## config.mk

```make
export PLATFORM = asap7
export DESIGN_NAME = csr_axil_initiator
export DESIGN_NICKNAME = d
export VERILOG_FILES = /design/src/rtl/csr_axil_initiator.sv
export SDC_FILE = /design/constraint.sdc
export NUM_CORES = 1
export LEC_CHECK = 0
export BUFFER_PORTS_ARGS = -buffer_cell BUFx2_ASAP7_75t_R
export CORE_UTILIZATION = 38
export CORNER = WC
export CTS_BUF_LIST = BUFx8_ASAP7_75t_R
export DETAILED_ROUTE_END_ITERATION = 8
export HOLD_SLACK_MARGIN = 5.0
export PLACE_DENSITY_LB_ADDON = 0.1
export SLEW_MARGIN = 5
export SYNTH_ARGS = -nofsm -noshare
export SYNTH_HDL_FRONTEND = slang
export SYNTH_SLANG_ARGS = --single-unit
```

## constraint.sdc

```tcl
# times in ps, capacitances in fF
create_clock -name clk -period 900 [get_ports clk]
set_input_delay 180 -clock clk [delete_from_list [all_inputs] [get_ports clk]]
set_output_delay 180 -clock clk [all_outputs]
set_load 0.5 [all_outputs]
```

## src/rtl/csr_axil_initiator.sv

```systemverilog
// csr_axil_initiator: turns one CSR request at a time into an AXI-lite write (AW+W->B) or read (AR->R).
// Latency accept->rsp_valid 4 cycles write / 3 read; waits indefinitely on slave readiness and on rsp_ready.
module csr_axil_initiator #(
    parameter int ADDR_WIDTH = 32,
    parameter int DATA_WIDTH = 32
) (
    input  logic                    clk,
    input  logic                    rst,
    input  logic                    req_valid,
    output logic                    req_ready,
    input  logic                    req_write,
    input  logic [ADDR_WIDTH-1:0]   req_addr,
    input  logic [DATA_WIDTH-1:0]   req_wdata,
    input  logic [DATA_WIDTH/8-1:0] req_wstrb,
    output logic                    rsp_valid,
    input  logic                    rsp_ready,
    output logic [DATA_WIDTH-1:0]   rsp_rdata,
    output logic                    rsp_err,
    output logic                    busy,
    output logic                    awvalid,
    input  logic                    awready,
    output logic [ADDR_WIDTH-1:0]   awaddr,
    output logic [2:0]              awprot,
    output logic                    wvalid,
    input  logic                    wready,
    output logic [DATA_WIDTH-1:0]   wdata,
    output logic [DATA_WIDTH/8-1:0] wstrb,
    input  logic                    bvalid,
    output logic                    bready,
    input  logic [1:0]              bresp,
    output logic                    arvalid,
    input  logic                    arready,
    output logic [ADDR_WIDTH-1:0]   araddr,
    output logic [2:0]              arprot,
    input  logic                    rvalid,
    output logic                    rready,
    input  logic [DATA_WIDTH-1:0]   rdata,
    input  logic [1:0]              rresp
);

    typedef enum logic [2:0] {
        IDLE   = 3'd0,
        WR_REQ = 3'd1,
        WR_RSP = 3'd2,
        RD_REQ = 3'd3,
        RD_RSP = 3'd4,
        DONE   = 3'd5
    } state_t;

    typedef struct packed {
        logic [ADDR_WIDTH-1:0]   addr;
        logic [DATA_WIDTH-1:0]   wdata;
        logic [DATA_WIDTH/8-1:0] wstrb;
    } req_hold_t;

    state_t    state_q;
    state_t    state_d;
    req_hold_t hold_q;
    logic      aw_pend;
    logic      w_pend;
    logic      ready_en;
    logic      accept;
    logic      unused_resp_bits;

    // ready_en keeps req_ready low until the first edge after reset release
    assign req_ready = (state_q == IDLE) && ready_en;
    assign accept    = req_valid && req_ready;
    assign busy      = (state_q != IDLE);
    assign rsp_valid = (state_q == DONE);

    assign awvalid = aw_pend;
    assign wvalid  = w_pend;
    assign awaddr  = hold_q.addr;
    assign awprot  = 3'b000;
    assign wdata   = hold_q.wdata;
    assign wstrb   = hold_q.wstrb;
    assign bready  = (state_q == WR_RSP);
    assign arvalid = (state_q == RD_REQ);
    assign araddr  = hold_q.addr;
    assign arprot  = 3'b000;
    assign rready  = (state_q == RD_RSP);

    // only bit 1 of a response distinguishes error (SLVERR/DECERR) from OKAY/EXOKAY
    assign unused_resp_bits = bresp[0] ^ rresp[0];

    always_ff @(posedge clk or posedge rst) begin
        if (rst) begin
            state_q  <= IDLE;
            ready_en <= 1'b0;
        end else begin
            state_q  <= state_d;
            ready_en <= 1'b1;
        end
    end

    always_comb begin
        state_d = state_q;
        case (state_q)
            IDLE:    if (accept) state_d = req_write ? WR_REQ : RD_REQ;
            WR_REQ:  if (!aw_pend && !w_pend) state_d = WR_RSP;
            WR_RSP:  if (bvalid) state_d = DONE;
            RD_REQ:  if (arready) state_d = RD_RSP;
            RD_RSP:  if (rvalid) state_d = DONE;
            DONE:    if (rsp_ready) state_d = IDLE;
            default: state_d = IDLE;
        endcase
    end

    always_ff @(posedge clk or posedge rst) begin
        if (rst) begin
            hold_q    <= '0;
            aw_pend   <= 1'b0;
            w_pend    <= 1'b0;
            rsp_rdata <= '0;
            rsp_err   <= 1'b0;
        end else begin
            if (accept) begin
                hold_q.addr <= req_addr;
                if (req_write) begin
                    hold_q.wdata <= req_wdata;
                    hold_q.wstrb <= req_wstrb;
                    aw_pend      <= 1'b1;
                    w_pend       <= 1'b1;
                end
            end
            // AW and W retire independently; either may complete first
            if (aw_pend && awready) aw_pend <= 1'b0;
            if (w_pend && wready)   w_pend  <= 1'b0;
            if (state_q == WR_RSP && bvalid) begin
                rsp_rdata <= '0;
                rsp_err   <= bresp[1];
            end
            if (state_q == RD_RSP && rvalid) begin
                rsp_rdata <= rdata;
                rsp_err   <= rresp[1];
            end
        end
    end

endmodule

```

## asap7_excerpts/config.mk

```make
# Excerpt of asap7/config.mk
# The design's config.mk overrides what is set with ?=.
export DONT_USE_CELLS          = *x1p*_ASAP7* *xp*_ASAP7*
export DONT_USE_CELLS          += SDF* ICG*
export PLACE_DENSITY ?= 0.60
export MIN_ROUTING_LAYER       ?= M2
export MIN_CLK_ROUTING_LAYER   ?= M4
export MAX_ROUTING_LAYER       ?= M7
```

## asap7_excerpts/tech.lef

```lef
# Excerpt of asap7/lef/asap7_tech_1x_201209.lef
LAYER M1
  TYPE ROUTING ;
  DIRECTION VERTICAL ;
  PITCH 0.036 ;
  WIDTH 0.018 ;
END M1
LAYER M2
  TYPE ROUTING ;
  DIRECTION HORIZONTAL ;
  WIDTH 0.018 ;
  PITCH 0.045 0.036 ;
END M2
LAYER M3
  TYPE ROUTING ;
  DIRECTION VERTICAL ;
  PITCH 0.036 ;
  WIDTH 0.018 ;
END M3
LAYER M4
  TYPE ROUTING ;
  DIRECTION HORIZONTAL ;
  PITCH 0.048 ;
  WIDTH 0.024 ;
END M4
LAYER M5
  TYPE ROUTING ;
  DIRECTION VERTICAL ;
  PITCH 0.048 ;
  WIDTH 0.024 ;
END M5
LAYER M6
  TYPE ROUTING ;
  DIRECTION HORIZONTAL ;
  PITCH 0.064 ;
  WIDTH 0.032 ;
END M6
LAYER M7
  TYPE ROUTING ;
  DIRECTION VERTICAL ;
  PITCH 0.064 ;
  WIDTH 0.032 ;
  TYPE ROUTING ;
  DIRECTION VERTICAL ;
END M7
# Excerpt of asap7/lef/asap7sc7p5t_28_R_1x_220121a.lef
SITE asap7sc7p5t
  CLASS CORE ;
  SIZE 0.054 BY 0.270 ;
END asap7sc7p5t
```

## asap7_excerpts/setRC.tcl

```tcl
# Excerpt of asap7/setRC.tcl
# kohm/um and fF/um, for estimates until the routed wires are extracted.
set_layer_rc -layer M2 -resistance 4.62311E-02 -capacitance 1.84542E-01
set_layer_rc -layer M3 -resistance 3.63251E-02 -capacitance 1.53955E-01
set_layer_rc -layer M4 -resistance 2.03083E-02 -capacitance 1.89434E-01
set_layer_rc -layer M5 -resistance 1.93005E-02 -capacitance 1.71593E-01
set_layer_rc -layer M6 -resistance 1.18619E-02 -capacitance 1.76146E-01
set_layer_rc -layer M7 -resistance 1.25311E-02 -capacitance 1.47030E-01
set_wire_rc -signal -resistance 3.23151E-02 -capacitance 1.73323E-01
set_wire_rc -clock -resistance 5.13971E-02 -capacitance 1.44549E-01
```

## asap7_excerpts/cells.lib

```liberty
/* Parts of the Liberty data used for synthesis and timing (excerpt, values as in the source). It
   holds, for a selection of cell families, the type with the most instances after synthesis of the
   first run. Some cells of the worst setup path after synthesis of the first run are included. Some
   of that path's arcs have their delay table, with only the index points near the path's slews and
   loads. The other tables are samples, cut to their first index points. All files have the units
   and conditions of the first. Everything else is left out. */
/* asap7/lib/NLDM/asap7sc7p5t_INVBUF_RVT_SS_nldm_220122.lib.gz */
library (asap7sc7p5t_INVBUF_RVT_SS_nldm_211120) {
  delay_model : table_lookup;
  capacitive_load_unit (1,ff);
  leakage_power_unit : "1pW";
  time_unit : "1ps";
  voltage_unit : "1V";
  nom_temperature : 100;
  nom_voltage : 0.63;
  operating_conditions (PVT_0P63V_100C) {
    process : 1;
    temperature : 100;
    voltage : 0.63;
  }
  lu_table_template (delay_template_7x7_x1) {
    variable_1 : input_net_transition;
    variable_2 : total_output_net_capacitance;
  }
  cell (BUFx2_ASAP7_75t_R) {
    area : 0.0729;
    leakage_power () {
      value : 1885.9;
    }
    pin (Y) {
      direction : output;
      function : "A";
    }
    pin (A) {
      direction : input;
      capacitance : 0.5065;
      rise_capacitance : 0.5065;
      fall_capacitance : 0.506375;
    }
  }
  cell (BUFx6f_ASAP7_75t_R) {
    area : 0.1458;
    pin (Y) {
      direction : output;
      function : "A";
      timing () {
        related_pin : "A";
        timing_sense : positive_unate;
        timing_type : combinational;
        cell_rise (delay_template_7x7_x1) {
          index_1 ("5, 10, 20, 40");
          index_2 ("2.88, 5.76, 11.52");
          values ( \
            "20.5335, 24.3213, 31.0418", \
            "22.4354, 26.2877, 32.9521", \
            "26.0903, 29.8465, 36.5101", \
            "32.6793, 36.4116, 43.1712" \
          );
        }
      }
    }
    pin (A) {
      direction : input;
      capacitance : 1.11924;
      rise_capacitance : 1.11924;
      fall_capacitance : 1.11802;
    }
  }
  cell (INVx1_ASAP7_75t_R) {
    area : 0.04374;
    leakage_power () {
      value : 707.158;
    }
    pin (Y) {
      direction : output;
      function : "!A";
      timing () {
        related_pin : "A";
        timing_sense : negative_unate;
        timing_type : combinational;
        cell_fall (delay_template_7x7_x1) {
          index_1 ("5, 10, 20");
          index_2 ("0.72, 1.44");
          values ( \
            "8.10077, 11.6397", \
            "10.0385, 13.475", \
            "13.3213, 17.2632" \
          );
        }
      }
    }
    pin (A) {
      direction : input;
      capacitance : 0.578766;
      rise_capacitance : 0.578766;
      fall_capacitance : 0.578112;
    }
  }
  cell (INVx2_ASAP7_75t_R) {
    area : 0.05832;
    pin (Y) {
      direction : output;
      function : "!A";
      timing () {
        related_pin : "A";
        timing_sense : negative_unate;
        timing_type : combinational;
        cell_rise (delay_template_7x7_x1) {
          index_1 ("10, 20");
          index_2 ("1.44, 2.88");
          values ( \
            "10.9434, 15.7006", \
            "14.43, 19.3887" \
          );
        }
      }
    }
    pin (A) {
      direction : input;
      capacitance : 1.10936;
      rise_capacitance : 1.10936;
      fall_capacitance : 1.10765;
    }
  }
}
/* asap7/lib/NLDM/asap7sc7p5t_OA_RVT_SS_nldm_211120.lib.gz */
library (asap7sc7p5t_OA_RVT_SS_nldm_211120) {
  lu_table_template (delay_template_7x7_x1) {
    variable_1 : input_net_transition;
    variable_2 : total_output_net_capacitance;
  }
  cell (OA21x2_ASAP7_75t_R) {
    area : 0.10206;
    leakage_power () {
      value : 2495.68;
    }
    pin (Y) {
      direction : output;
      function : "(A1 * B) + (A2 * B)";
      timing () {
        related_pin : "A2";
        timing_sense : positive_unate;
        timing_type : combinational;
        cell_rise (delay_template_7x7_x1) {
          index_1 ("10, 20, 40");
          index_2 ("1.44, 2.88, 5.76");
          values ( \
            "31.1378, 36.9426, 47.0642", \
            "34.4244, 40.1702, 50.2731", \
            "40.7443, 46.4653, 56.5357" \
          );
        }
      }
    }
    pin (A1) {
      direction : input;
      capacitance : 0.513005;
      rise_capacitance : 0.508331;
      fall_capacitance : 0.513005;
    }
    pin (A2) {
      direction : input;
      capacitance : 0.542924;
      rise_capacitance : 0.542924;
      fall_capacitance : 0.542145;
    }
    pin (B) {
      direction : input;
      capacitance : 0.531608;
      rise_capacitance : 0.531608;
      fall_capacitance : 0.525547;
    }
  }
}
/* asap7/lib/NLDM/asap7sc7p5t_SEQ_RVT_SS_nldm_220123.lib */
library (asap7sc7p5t_SEQ_RVT_SS_nldm_220123) {
  power_lut_template (passive_power_template_7x1) {
    variable_1 : input_transition_time;
  }
  cell (DFFASRHQNx1_ASAP7_75t_R) {
    area : 0.37908;
    leakage_power () {
      value : 4004.39;
    }
    pin (QN) {
      direction : output;
      function : "IQN";
    }
    pin (CLK) {
      direction : input;
      capacitance : 0.433982;
      rise_capacitance : 0.433982;
      fall_capacitance : 0.433396;
      internal_power () {
        when : "(!D * !RESETN * !SETN * !QN)";
        rise_power (passive_power_template_7x1) {
          index_1 ("5, 10");
          values ( \
            "0.212268, 0.210696" \
          );
        }
      }
    }
    pin (D) {
      direction : input;
      capacitance : 0.527811;
      rise_capacitance : 0.527811;
      fall_capacitance : 0.521693;
    }
    pin (RESETN) {
      direction : input;
      capacitance : 0.704025;
      rise_capacitance : 0.704025;
      fall_capacitance : 0.701066;
    }
    pin (SETN) {
      direction : input;
      capacitance : 1.02641;
      rise_capacitance : 1.02641;
      fall_capacitance : 1.0259;
    }
    ff (IQN,IQNN) {
      clear : "!SETN";
      clocked_on : "CLK";
      next_state : "!D";
      preset : "!RESETN";
    }
  }
}
/* asap7/lib/NLDM/asap7sc7p5t_SIMPLE_RVT_SS_nldm_211120.lib.gz */
library (asap7sc7p5t_SIMPLE_RVT_SS_nldm_211120) {
  lu_table_template (delay_template_7x7_x1) {
    variable_1 : input_net_transition;
    variable_2 : total_output_net_capacitance;
  }
  cell (OR2x2_ASAP7_75t_R) {
    area : 0.08748;
    pin (Y) {
      direction : output;
      function : "(A) + (B)";
      timing () {
        related_pin : "B";
        timing_sense : positive_unate;
        timing_type : combinational;
        cell_fall (delay_template_7x7_x1) {
          index_1 ("20, 40, 80");
          index_2 ("1.44, 2.88, 5.76");
          values ( \
            "38.7949, 44.0292, 52.6406", \
            "45.0362, 50.2291, 58.7949", \
            "54.9314, 60.3567, 69.2034" \
          );
        }
      }
    }
    pin (A) {
      direction : input;
      capacitance : 0.473034;
      rise_capacitance : 0.464643;
      fall_capacitance : 0.473034;
    }
    pin (B) {
      direction : input;
      capacitance : 0.486821;
      rise_capacitance : 0.486821;
      fall_capacitance : 0.485815;
    }
  }
  cell (OR4x1_ASAP7_75t_R) {
    area : 0.10206;
    pin (Y) {
      direction : output;
      function : "(A) + (B) + (C) + (D)";
      timing () {
        related_pin : "C";
        timing_sense : positive_unate;
        timing_type : combinational;
        cell_fall (delay_template_7x7_x1) {
          index_1 ("5, 10");
          index_2 ("1.44, 2.88");
          values ( \
            "62.1563, 72.2673", \
            "63.1459, 73.2411" \
          );
        }
      }
    }
    pin (A) {
      direction : input;
      capacitance : 0.553988;
      rise_capacitance : 0.553988;
      fall_capacitance : 0.55117;
    }
    pin (B) {
      direction : input;
      capacitance : 0.50988;
      rise_capacitance : 0.503481;
      fall_capacitance : 0.50988;
    }
    pin (C) {
      direction : input;
      capacitance : 0.505853;
      rise_capacitance : 0.497947;
      fall_capacitance : 0.505853;
    }
    pin (D) {
      direction : input;
      capacitance : 0.524946;
      rise_capacitance : 0.515291;
      fall_capacitance : 0.524946;
    }
  }
}
```

* The excerpt's cells in the synthesized netlist of the first run
** Cells by type
- INVx1 :: count 112, area 4.899 µm²
- DFFASRHQNx1 :: count 107, area 40.562 µm²
- BUFx2 :: count 85, area 6.196 µm²
- OA21x2 :: count 70, area 7.144 µm²
- BUFx6f :: count 6, area 0.875 µm²
- OR2x2 :: count 4, area 0.350 µm²
- OR4x1 :: count 1, area 0.102 µm²
- INVx2 :: count 1, area 0.058 µm²
- other types (18) :: count 148, area 14.157 µm²
- all cells :: count 534, area 74.343 µm²

* Cell delays on the worst setup path before layout of the first run
OpenSTA, ideal clock, no wires.
** Start of the path
- Kind :: input-to-reg
- Input arrival :: 180.0 ps
** Arcs
- INVx1 :: timing arc A -> Y, transitions rise -> fall, slew at the input 0.0 ps, load capacitance 0.51 fF, cell delay 5.1 ps
- OR4x1 :: timing arc C -> Y, transitions fall -> fall, slew at the input 6.9 ps, load capacitance 1.60 fF, cell delay 63.7 ps
- OR2x2 :: timing arc B -> Y, transitions fall -> fall, slew at the input 31.7 ps, load capacitance 1.11 fF, cell delay 41.2 ps
- INVx2 :: timing arc A -> Y, transitions fall -> rise, slew at the input 16.1 ps, load capacitance 1.63 fF, cell delay 13.7 ps
- BUFx6f :: timing arc A -> Y, transitions rise -> rise, slew at the input 16.1 ps, load capacitance 6.55 fF, cell delay 29.4 ps
- BUFx6f :: timing arc A -> Y, transitions rise -> rise, slew at the input 21.7 ps, load capacitance 5.43 fF, cell delay 30.0 ps
- OA21x2 :: timing arc A2 -> Y, transitions rise -> rise, slew at the input 19.2 ps, load capacitance 0.53 fF, cell delay 30.5 ps
** End of the path
- Arrival :: 393.6 ps
- Required time :: 866.0 ps
- Path slack :: 472.4 ps

==> results of run 1 <==
==> routing by layer <==
layer  GRT usage [%]  up-vias  part of all wire (%)
M1                 -     2066                     -
M6                 0        0                     0
M4              3.30      157                    11
M2              18.5     2961                    38
M5              5.07        0                   9.4
M3              13.9      414                    42
M7                 0        -                     0
==> power by group <==
group / total, mW / internal (mW) / leakage (nW) / switching, mW
clock: 0.0679 / 0.0314 / 38.3 / 0.0364
combinational: 0.237 / 0.138 / 569 / 0.0984
sequential: 0.217 / 0.191 / 263 / 0.0257
==> sequential cells by signal (all words and copies together), names as in the netlist <==
name / count
wstrb: 4
ready_en: 1
araddr: 32
rsp_err: 1
rsp_rdata: 32
wvalid: 1
wdata: 32
awvalid: 1
state_q: 3
==> Yosys cell counts <==
cell | count | area [sq um]
OAI21x1 | 2 | 0.233
TIELOx1 | 1 | 0.0437
AND4x2 | 1 | 0.117
NAND2x1 | 34 | 2.97
AO21x1 | 7 | 0.612
OR3x1 | 39 | 3.41
TIEHIx1 | 1 | 0.0437
BUFx3 | 11 | 0.962
AO22x1 | 1 | 0.131
OA211x2 | 2 | 0.233
BUFx6f | 6 | 0.875
OR5x1 | 1 | 0.117
INVx1 | 112 | 4.90
OR2x2 | 4 | 0.350
NAND2x2 | 1 | 0.146
NOR2x1 | 3 | 0.262
DFFASRHQNx1 | 107 | 40.6
AO32x1 | 33 | 3.85
INVx3 | 1 | 0.0729
OR4x1 | 1 | 0.102
NOR3x1 | 1 | 0.160
AND2x2 | 5 | 0.437
OA21x2 | 70 | 7.14
BUFx2 | 85 | 6.20
AND3x1 | 4 | 0.350
INVx2 | 1 | 0.0583
==> metrics by stage <==
step | hold WS [ps] | utilization (%) | instance area, sq um | total power, mW
final | 99.7 | 49.9 | 95.8 | 0.521
after detailed placement | 99.7 | 48.5 | 93.0 | 0.457
after global routing | 102 | 49.9 | 95.8 | 0.544
after global placement | 99.5 | 48.5 | 93.0 | 0.454
after CTS | 99.9 | 49.6 | 95.1 | 0.524
after floorplan | 100 | - | 79.2 | 0.396
==> kinds of logic after synthesis <==
family                 count (synthesis)
and+or+nand+nor                       94
AOI/OAI and AO/OA                    115
other                                  2
buffers and inverters                216
DFF                                  107
==> final cells by class <==
class	instances	area [sq um]	share of cell area, %
tie	114	4.99	5.21
sequential	107	40.6	42.4
inverter	114	5.09	5.31
clock inverter	6	0.394	0.411
timing repair buffer	258	19.4	20.2
multi-input combinational	209	20.6	21.5
clock buffer	10	1.75	1.83
tap	102	2.97	3.11
==> critical path, stage by stage, from the launching register on <==
cell and delay [ps]:
DFFASRHQNx1 153, NAND2x2 43, NOR2x1 21, BUFx2 83, BUFx2 57
==> final timing paths <==
check                                             to  slack [ps]                       from  cells after the start
max in group asynchronous      wdata[22]$_DFFE_PP0P_         548                        rst                      3
hold / removal             rsp_rdata[26]$_DFFE_PP0P_         100  rsp_rdata[26]$_DFFE_PP0P_                      2
setup / recovery                              rready         277     state_q[1]$_DFFE_PP0P_                      4
hold reg to reg            rsp_rdata[26]$_DFFE_PP0P_         100  rsp_rdata[26]$_DFFE_PP0P_                      2
setup reg to reg              araddr[18]$_DFFE_PP0P_         374     state_q[1]$_DFFE_PP0P_                      7
min in group asynchronous      wdata[21]$_DFFE_PP0P_         139                        rst                      2
==> out/results.ini, run 1 <==
[status]
outcome=complete, no violations

[layout]
mostFrequentLayoutCells=254 x BUFx2, 112 x INVx1, 108 x TIEHIx1, 107 x DFFASRHQNx1, 70 x OA21x2
final_common_cell=BUFx2
drive_gt1_share_pct=43.9
n_antenna_cell=0
nets=927
fin_cells=920
syn_to_final_growth_pct=28.8
n_fill_cell=1062

[die]
die_x_microns=16.0
die_y_microns=16.0
rows=51
core_area_sq_um=192
initial_core_util_pct=38.8
die_area_sq_um=256
pin_count=261

[timing]
slew_violations=0
tightestPinTransition_ps=218
finalCritPeriodShare_pct=69.2
clock.fmax_ghz=1.60
fin_ws_ps=277
rsz0062_at_grt=no
fin_tns_setup_ps=0
slew_headroom_pct=31.7
finalSetupViolCount=0
hold_violations=0
min_period_ps=623
clock_skew_ps=4.47

[clocking]
cts.sinks=107
cts_tree=built
cts_setup_buffers=0
h-tree-depth=3
cts_inserted_buffers=9
cts_root_buffer=BUFx8
clk_pin_slew_ps=30
ctsResizeCount=0
postCtsHoldBufs=0
insertion_delay_ps=78
clk_path_buf_depth=2

[routing]
m2_length_microns=666
vias_per_cell=6.08
drt-initial-drc-count=140
dr.pass1.iters=4
postRouteAntennaNets=0
wl_m4_microns=186
vias=5598
wl_m3_microns=721
drc=0
wl_per_cell_microns=1.89
routed_wl_microns=1740

[yosys]
syn_inst=534
yosysSeqAreaShare_pct=54.6
avgSynthCellArea_sq_um=0.139
synthXorXnorAreaFrac_pct=0
synth-seq-cells=107
synth_comb_area_leader=buffers and inverters
synth-adder-area-share_pct=0
synth_compound_area_share_pct=16.4
yosys.area_share.simple_pct=11.3
syn_area_sq_um=74.3
yosysUniqueCellTypes=26
yosys_warnings=1

[worst_setup_path]
critical_path.max_fanout=35
cp.required_ps=720
crit_type=reg -> out
end_kind=output port
critPathArrivalTime_ps=443
startpoint_type=flop

[pwr]
powerDensity_nw_per_um2=5440
peakVddDrop_mv=1.36
leakage_nw=870

[global_route]
first_global_vias=5343
grt_pass1_wl_microns=2710
grt_max_degree=101
grt-ovfl-total=0
grt.total_usage_pct=8.15

[placement]
port_buffers=252
dpl.cell_count=902
place_worst_setup_slack_ps=357
hpwl_microns=1280
routabilityCongestion=0.561

[hold_path]
hp-class=reg -> reg

[run]
cap_viol_max_count=0

Power figures use the tool's default switching activity.
==> inputs of run 2 (changes only) <==
==> constraint.sdc (replaced) <==
# times in ps, capacitances in fF
create_clock -name clk -period 627 [get_ports clk]
set_input_delay 125.4 -clock clk [delete_from_list [all_inputs] [get_ports clk]]
set_output_delay 125.4 -clock clk [all_outputs]
set_load 0.5 [all_outputs]
==> run 2 against run 1 <==
Design area fell by 0.30%. Utilization fell by 0.15 points. Cell count rose by 0.11%. Die area did not move. Clock-buffer cell count did not move. The flow now finishes with violations (max-slew violations). Global-route usage rose by 0.12 points. Sequential share of layout area rose by 0.13 points. First-iteration DRC count fell by 12%. Routed wire length rose by 1.4%.
==> out/results.ini, run 2 (synthesized netlist as in run 1, its figures left out) <==
[pwr]
intPower_uw=516  ; was 360 uW
total_power_uw=749  ; was 521 uW
p_seq_share_pct=41.6  ; about the same
power_switching_uw=232  ; was 160 uW
swShare_pct=31.0  ; was 30.8%
powerDensity_nw_per_um2=7850  ; was 5440 nW/um^2
peakVddDrop_mv=1.80  ; was 1.36 mV
leakage_nw=857  ; was 870 nW
clkPwrFrac_pct=13.2  ; was 13.0%
p_comb_share_pct=45.2  ; was 45.4%

[die]
die_y_microns=16.0  ; unchanged
rows=51  ; unchanged
die_area_sq_um=256  ; unchanged
core_area_sq_um=192  ; unchanged
pin_count=261  ; unchanged
die_x_microns=16.0  ; unchanged
initial_core_util_pct=38.8  ; unchanged

[timing]
rsz0062_at_grt=no  ; unchanged
min_period_ps=525
clock.fmax_ghz=1.91
clock_skew_ps=5.68  ; was 4.47 ps
slew_violations=4  ; was 0
hold_violations=0  ; unchanged
finalSetupViolCount=0  ; unchanged
tightestPinTransition_ps=321  ; was 218 ps
timing.hold.ws_ps=78.9  ; was 99.7 ps
fin_tns_setup_ps=0  ; unchanged
slew_headroom_pct=-0.185  ; was 31.7%
fin_ws_ps=102  ; was 277 ps
finalCritPeriodShare_pct=83.7

[clocking]
cts_inserted_buffers=9  ; unchanged
h-tree-depth=3  ; unchanged
cts_tree=built  ; unchanged
postCtsHoldBufs=0  ; unchanged
cts_setup_buffers=0  ; unchanged
cts.sinks=107  ; unchanged
insertion_delay_ps=79  ; was 78 ps
clk_pin_slew_ps=29  ; was 30 ps
ctsResizeCount=0  ; unchanged
cts_root_buffer=BUFx8  ; unchanged
clk_path_buf_depth=2  ; unchanged

[worst_setup_path]
crit_type=reg -> reg  ; was reg -> out
end_kind=flop  ; was output port
critPathArrivalTime_ps=573  ; was 443 ps
critical_path.max_fanout=100  ; was 35
startpoint_type=flop  ; unchanged
cp.required_ps=675  ; was 720 ps

[placement]
dpl.cell_count=905  ; was 902
dpl_cell_area_sq_um=93.3  ; was 93.0 sq um
place_worst_setup_slack_ps=122  ; was 357 ps
port_buffers=252  ; unchanged
routabilityCongestion=0.551  ; was 0.561
hpwl_microns=1330  ; was 1280 microns

[routing]
dr.pass1.iters=4  ; unchanged
drt-initial-drc-count=123  ; was 140
wl_per_cell_microns=1.91  ; was 1.89 microns
vias_per_cell=6.08  ; about the same
routed_wl_microns=1760  ; was 1740 microns
vias=5603  ; was 5,598
postRouteAntennaNets=0  ; unchanged
drc=0  ; unchanged

[global_route]
grt_pass1_wl_microns=2740  ; was 2710 microns
grt_max_degree=101  ; unchanged
grt.total_usage_pct=8.27  ; was 8.15%
first_global_vias=5359  ; was 5,343
grt-ovfl-total=0  ; unchanged

[layout]
final_common_cell=BUFx2  ; unchanged
n_antenna_cell=0  ; unchanged
mostFrequentLayoutCells=256 x BUFx2, 110 x INVx1, 108 x TIEHIx1, 107 x DFFASRHQNx1, 70 x OA21x2  ; was 254 x BUFx2, 112 x INVx1, 108 x TIEHIx1, 107 x DFFASRHQNx1, 70 x OA21x2
utilization_pct=49.8  ; was 49.9%
final_area_sq_um=95.5  ; was 95.8 sq um
syn_to_final_growth_pct=28.4  ; was 28.8%
drive_gt1_share_pct=44.2  ; was 43.9%
nets=928  ; was 927
fin_cells=921  ; was 920

[status]
violations=max-slew violations
outcome=finished with violations  ; was complete, no violations

[run]
cap_viol_max_count=0  ; unchanged

[hold_path]
hp-class=in -> reg  ; was reg -> reg

-- run 2: changes by cell type in the layout (fill, tap and decap cells not counted), sizes merged --
cell / previous run / this run
BUF: 268 / 269
-- run 2: path summary, 6_finish.rpt --
path                                               start                       end  slack, ps  depth (start not counted)
worst max register to register    state_q[1]$_DFFE_PP0P_    araddr[25]$_DFFE_PP0P_        102                          5
worst min-delay path                         req_addr[1]     araddr[1]$_DFFE_PP0P_         79                          2
worst min register to register  rsp_rdata[9]$_DFFE_PP0P_  rsp_rdata[9]$_DFFE_PP0P_         99                          2
worst max-delay path              state_q[1]$_DFFE_PP0P_    araddr[25]$_DFFE_PP0P_        102                          5
max in group asynchronous                            rst     wdata[24]$_DFFE_PP0P_        367                          3
min in group asynchronous                            rst    araddr[22]$_DFFE_PP0P_        102                          2
-- run 2: power groups by stage --
stage	logic [mW]	registers (mW)	clock network, mW
final	0.339	0.311	0.0991
after global routing	0.360	0.316	0.106
after CTS	0.343	0.312	0.102
after detailed placement	0.341	0.316	0
after global placement	0.337	0.315	0
after floorplan	0.261	0.307	0
-- run 2: layout make-up --
| class | count | area, sq um |
|---|---|---|
| repair buffers | 259 | 19.0 |
| multi-input cells | 209 | 20.6 |
| tie cells | 114 | 4.99 |
| fillers | 1067 | 96.4 |
| well taps | 102 | 2.97 |
| flip-flops and latches | 107 | 40.6 |
| inverters | 114 | 5.09 |
| clock buffers | 10 | 1.75 |
| clock inverters | 6 | 0.481 |
-- run 2: critical path, stage by stage, from the launching register on --
cell	delay (ps)
DFFASRHQNx1	153
NAND2x2	35
OR4x1	72
BUFx6f	59
NAND2x1	52
OA21x2	42
-- run 2: metal layers --
| layer | GRT usage, % | wire length (microns) | share of wire (%) |
|---|---|---|---|
| M2 | 18.3 | 649 | 37 |
| M5 | 4.87 | 152 | 8.6 |
| M6 | 0 | 0 | 0 |
| M3 | 14.6 | 780 | 44 |
| M4 | 3.49 | 179 | 10 |
| M7 | 0 | 0 | 0 |
==> inputs of run 3 (changes only) <==
--- a/config.mk
+++ b/config.mk
@@ -5,6 +5,7 @@
 export SDC_FILE = /design/constraint.sdc
 export NUM_CORES = 1
 export LEC_CHECK = 0
+export ABC_AREA = 1
 export BUFFER_PORTS_ARGS = -buffer_cell BUFx2_ASAP7_75t_R
 export CORE_UTILIZATION = 38
 export CORNER = WC
==> constraint.sdc (replaced) <==
# times in ps, capacitances in fF
create_clock -name clk -period 520 [get_ports clk]
set_input_delay 104 -clock clk [delete_from_list [all_inputs] [get_ports clk]]
set_output_delay 104 -clock clk [all_outputs]
set_load 0.5 [all_outputs]
==> run 3 against run 2 <==
The run now ends clean. Sequential power increased by 12%. Clock power grew 14%. Critical endpoint is now req_ready. Routed wire length shrank 4.5%. Design area is 4.4% higher.
==> out/results.ini, run 3 <==
[clocking]
cts_root_buffer=BUFx8  ; unchanged
h-tree-depth=3  ; unchanged
clk_pin_slew_ps=28  ; was 29 ps
postCtsHoldBufs=0  ; unchanged
insertion_delay_ps=78  ; was 79 ps
cts_inserted_buffers=9  ; unchanged
cts_tree=built  ; unchanged
clk_path_buf_depth=2  ; unchanged
cts.sinks=107  ; unchanged

[worst_setup_path]
cp_slowest_cell=DFFASRHQNx1  ; unchanged
crit_type=reg -> out  ; was reg -> reg
end_kind=output port  ; was flop
cp.required_ps=416  ; was 675 ps
cpPeakStageDelay_ps=107  ; was 153 ps
startpoint_type=flop  ; unchanged
critPathArrivalTime_ps=394  ; was 573 ps
critical_path.max_fanout=33  ; was 100
worstPathCellList=NAND2x2 -> NOR2x1 -> AND2x4 -> BUFx3 -> BUFx2  ; was NAND2x2 -> OR4x1 -> BUFx6f -> NAND2x1 -> OA21x2

[yosys]
synth.top_cell.area_share_pct=54.3  ; was 54.6%
syn_inst=532  ; was 534
yosysUniqueCellTypes=22  ; was 26
synth_ff_type=DFFASRHQNx1  ; unchanged
synthTopCellsByCount=146 x INVx1, 107 x DFFASRHQNx1, 54 x BUFx2  ; was 112 x INVx1, 107 x DFFASRHQNx1, 85 x BUFx2
synth-seq-cells=107  ; unchanged
syn_area_sq_um=74.7  ; was 74.3 sq um
synth.area.top_cells=DFFASRHQNx1 54%, INVx1 8.5%, OAI22x1 6.4%  ; was DFFASRHQNx1 55%, OA21x2 9.6%, BUFx2 8.3%
avgSynthCellArea_sq_um=0.140  ; was 0.139 sq um
yosysSeqAreaShare_pct=54.3  ; was 54.6%
async_reset_ff_share_pct=100  ; unchanged
yosysTopAreaCell=DFFASRHQNx1  ; unchanged
synth.most_common_cell=INVx1  ; unchanged
yosys_warnings=1  ; unchanged

[die]
die_x_microns=16.0  ; about the same
initial_core_util_pct=38.8  ; about the same
pin_count=261  ; unchanged
core_area_sq_um=193  ; was 192 sq um
rows=51  ; unchanged
die_area_sq_um=257  ; was 256 sq um
die_y_microns=16.0  ; about the same

[pwr]
peakVddDrop_mv=2.41  ; was 1.80 mV
powerDensity_nw_per_um2=8230  ; was 7850 nW/um^2
leakage_nw=932  ; was 857 nW

[hold_path]
hp-class=in -> reg  ; unchanged

[layout]
nets=973  ; was 928
syn_to_final_growth_pct=33.3  ; was 28.4%
drive_gt1_share_pct=33.4  ; was 44.2%
mostFrequentLayoutCells=259 x BUFx2, 148 x INVx1, 108 x TIEHIx1, 107 x DFFASRHQNx1, 45 x NAND2x1  ; was 256 x BUFx2, 110 x INVx1, 108 x TIEHIx1, 107 x DFFASRHQNx1, 70 x OA21x2
n_antenna_cell=0  ; unchanged
final_common_cell=BUFx2  ; unchanged

[placement]
place_worst_setup_slack_ps=38.5  ; was 122 ps
routabilityCongestion=0.566  ; was 0.551
port_buffers=252  ; unchanged
hpwl_microns=1340  ; was 1330 microns

[global_route]
grt_max_degree=46  ; was 101
grt.total_usage_pct=8.05  ; was 8.27%
first_global_vias=5504  ; was 5,359
grt_pass1_wl_microns=2700  ; was 2740 microns
grt-ovfl-total=0  ; unchanged

[routing]
drt-initial-drc-count=124  ; was 123
wl_per_cell_microns=1.74  ; was 1.91 microns
vias=5523  ; was 5,603
drc=0  ; unchanged
dr.pass1.iters=2  ; was 4
postRouteAntennaNets=0  ; unchanged
routed_wl_microns=1680  ; was 1760 microns
vias_per_cell=5.72  ; was 6.08

[status]
outcome=complete, no violations  ; was finished with violations

[timing]
slew_headroom_pct=41.1  ; was -0.185%
rsz0062_at_grt=no  ; unchanged
tightestPinTransition_ps=188  ; was 321 ps
hold_violations=0  ; unchanged
fin_ws_ps=22.3  ; was 102 ps
min_period_ps=498
finalSetupViolCount=0  ; unchanged
slew_violations=0  ; was 4
fin_tns_setup_ps=0  ; unchanged
finalCritPeriodShare_pct=95.7
clock.fmax_ghz=2.01
clock_skew_ps=4.73  ; was 5.68 ps

[run]
cap_viol_max_count=0  ; unchanged

-- run 3: cell count changes in the layout (fill, tap and decap cells not counted), moves of 11 or more --
| cell | change |
|---|---|
| OAI21x1 | +38 |
| INVx1 | +38 |
| OR3x1 | -39 |
| AO21x1 | +28 |
| OA21x2 | -69 |
| OAI22x1 | +33 |
| AO32x1 | -33 |
| AND3x1 | +28 |
| NAND2x1 | +11 |
-- run 3: per-layer routing --
layer  vias to the layer above  GRT usage (%)  wire length [microns]
M7                           -              0                      0
M6                           0              0                      0
M1                        2114              -                      -
M4                         160           4.01                    169
M5                           0           4.41                    146
M3                         354           14.5                    736
M2                        2895           17.2                    630
-- run 3: cell type report --
class                      count  area, sq um
sequential                   107         40.6
inverter                     146         6.43
clock inverter                 5        0.277
timing repair buffer         267         19.8
clock buffer                  10         1.75
multi-input combinational    214         22.9
tie                          114         4.99
fill                        1077         92.9
tap                          102         2.97
-- run 3: cell families (layout without fill, tap and decap cells) --
family | count (synthesis) | after routing | synth area share (%)
buffers and inverters | 209 | 428 | 15.0
AO/OA/AOI/OAI | 111 | 111 | 17.3
flip-flops | 107 | 107 | 54.3
AND/OR/NAND/NOR | 103 | 103 | 13.3
other | 2 | 114 | 0.117
-- run 3: repair_timing --
action | in CTS | in global routing
endpoints found under the setup margin | 1 | 0
setup buffers | 1 | 0
resized for setup | 1 | 0
-- run 3: critical path, delay by kind of cell, from the launching register on --
family	cells	cell delay, ps
buffers and inverters	2	112
DFF	1	107
and+or+nand+nor	3	90
-- run 3: path summary, 6_finish.rpt --
kind,cells past startpoint,endpoint,start,slack (ps)
worst max register to register,8,wdata[7]$_DFFE_PP0P_,state_q[1]$_DFFE_PP0P_,63
worst max-delay path,5,req_ready,state_q[0]$_DFFE_PP0P_,22
worst min register to register,1,wstrb[3]$_DFFE_PP0P_,wstrb[3]$_DFFE_PP0P_,81
worst min-delay path,3,rsp_rdata[8]$_DFFE_PP0P_,rdata[8],49
min in group asynchronous,2,wdata[11]$_DFFE_PP0P_,rst,58
max in group asynchronous,3,rsp_rdata[7]$_DFFE_PP0P_,rst,288
-- run 3: through the flow --
step                      hold slack [ps]  cell area (sq um)  instances  power [mW]  util, %
after floorplan                      79.3               79.7        644       0.577        -
after global placement               82.0               97.5        949       0.712     50.6
after detailed placement             82.2               97.5        949       0.715     50.6
after CTS                            45.2               99.7        965       0.830     51.7
after global routing                 43.8               99.7        965       0.859     51.7
final                                48.6               99.7        965       0.820     51.7
-- run 3: power breakdown --
| group | internal (mW) | leakage (nW) | switching [mW] |
|---|---|---|---|
| Combinational | 0.185 | 655 | 0.172 |
| Clock | 0.0533 | 36.2 | 0.0601 |
| Sequential | 0.299 | 241 | 0.0502 |
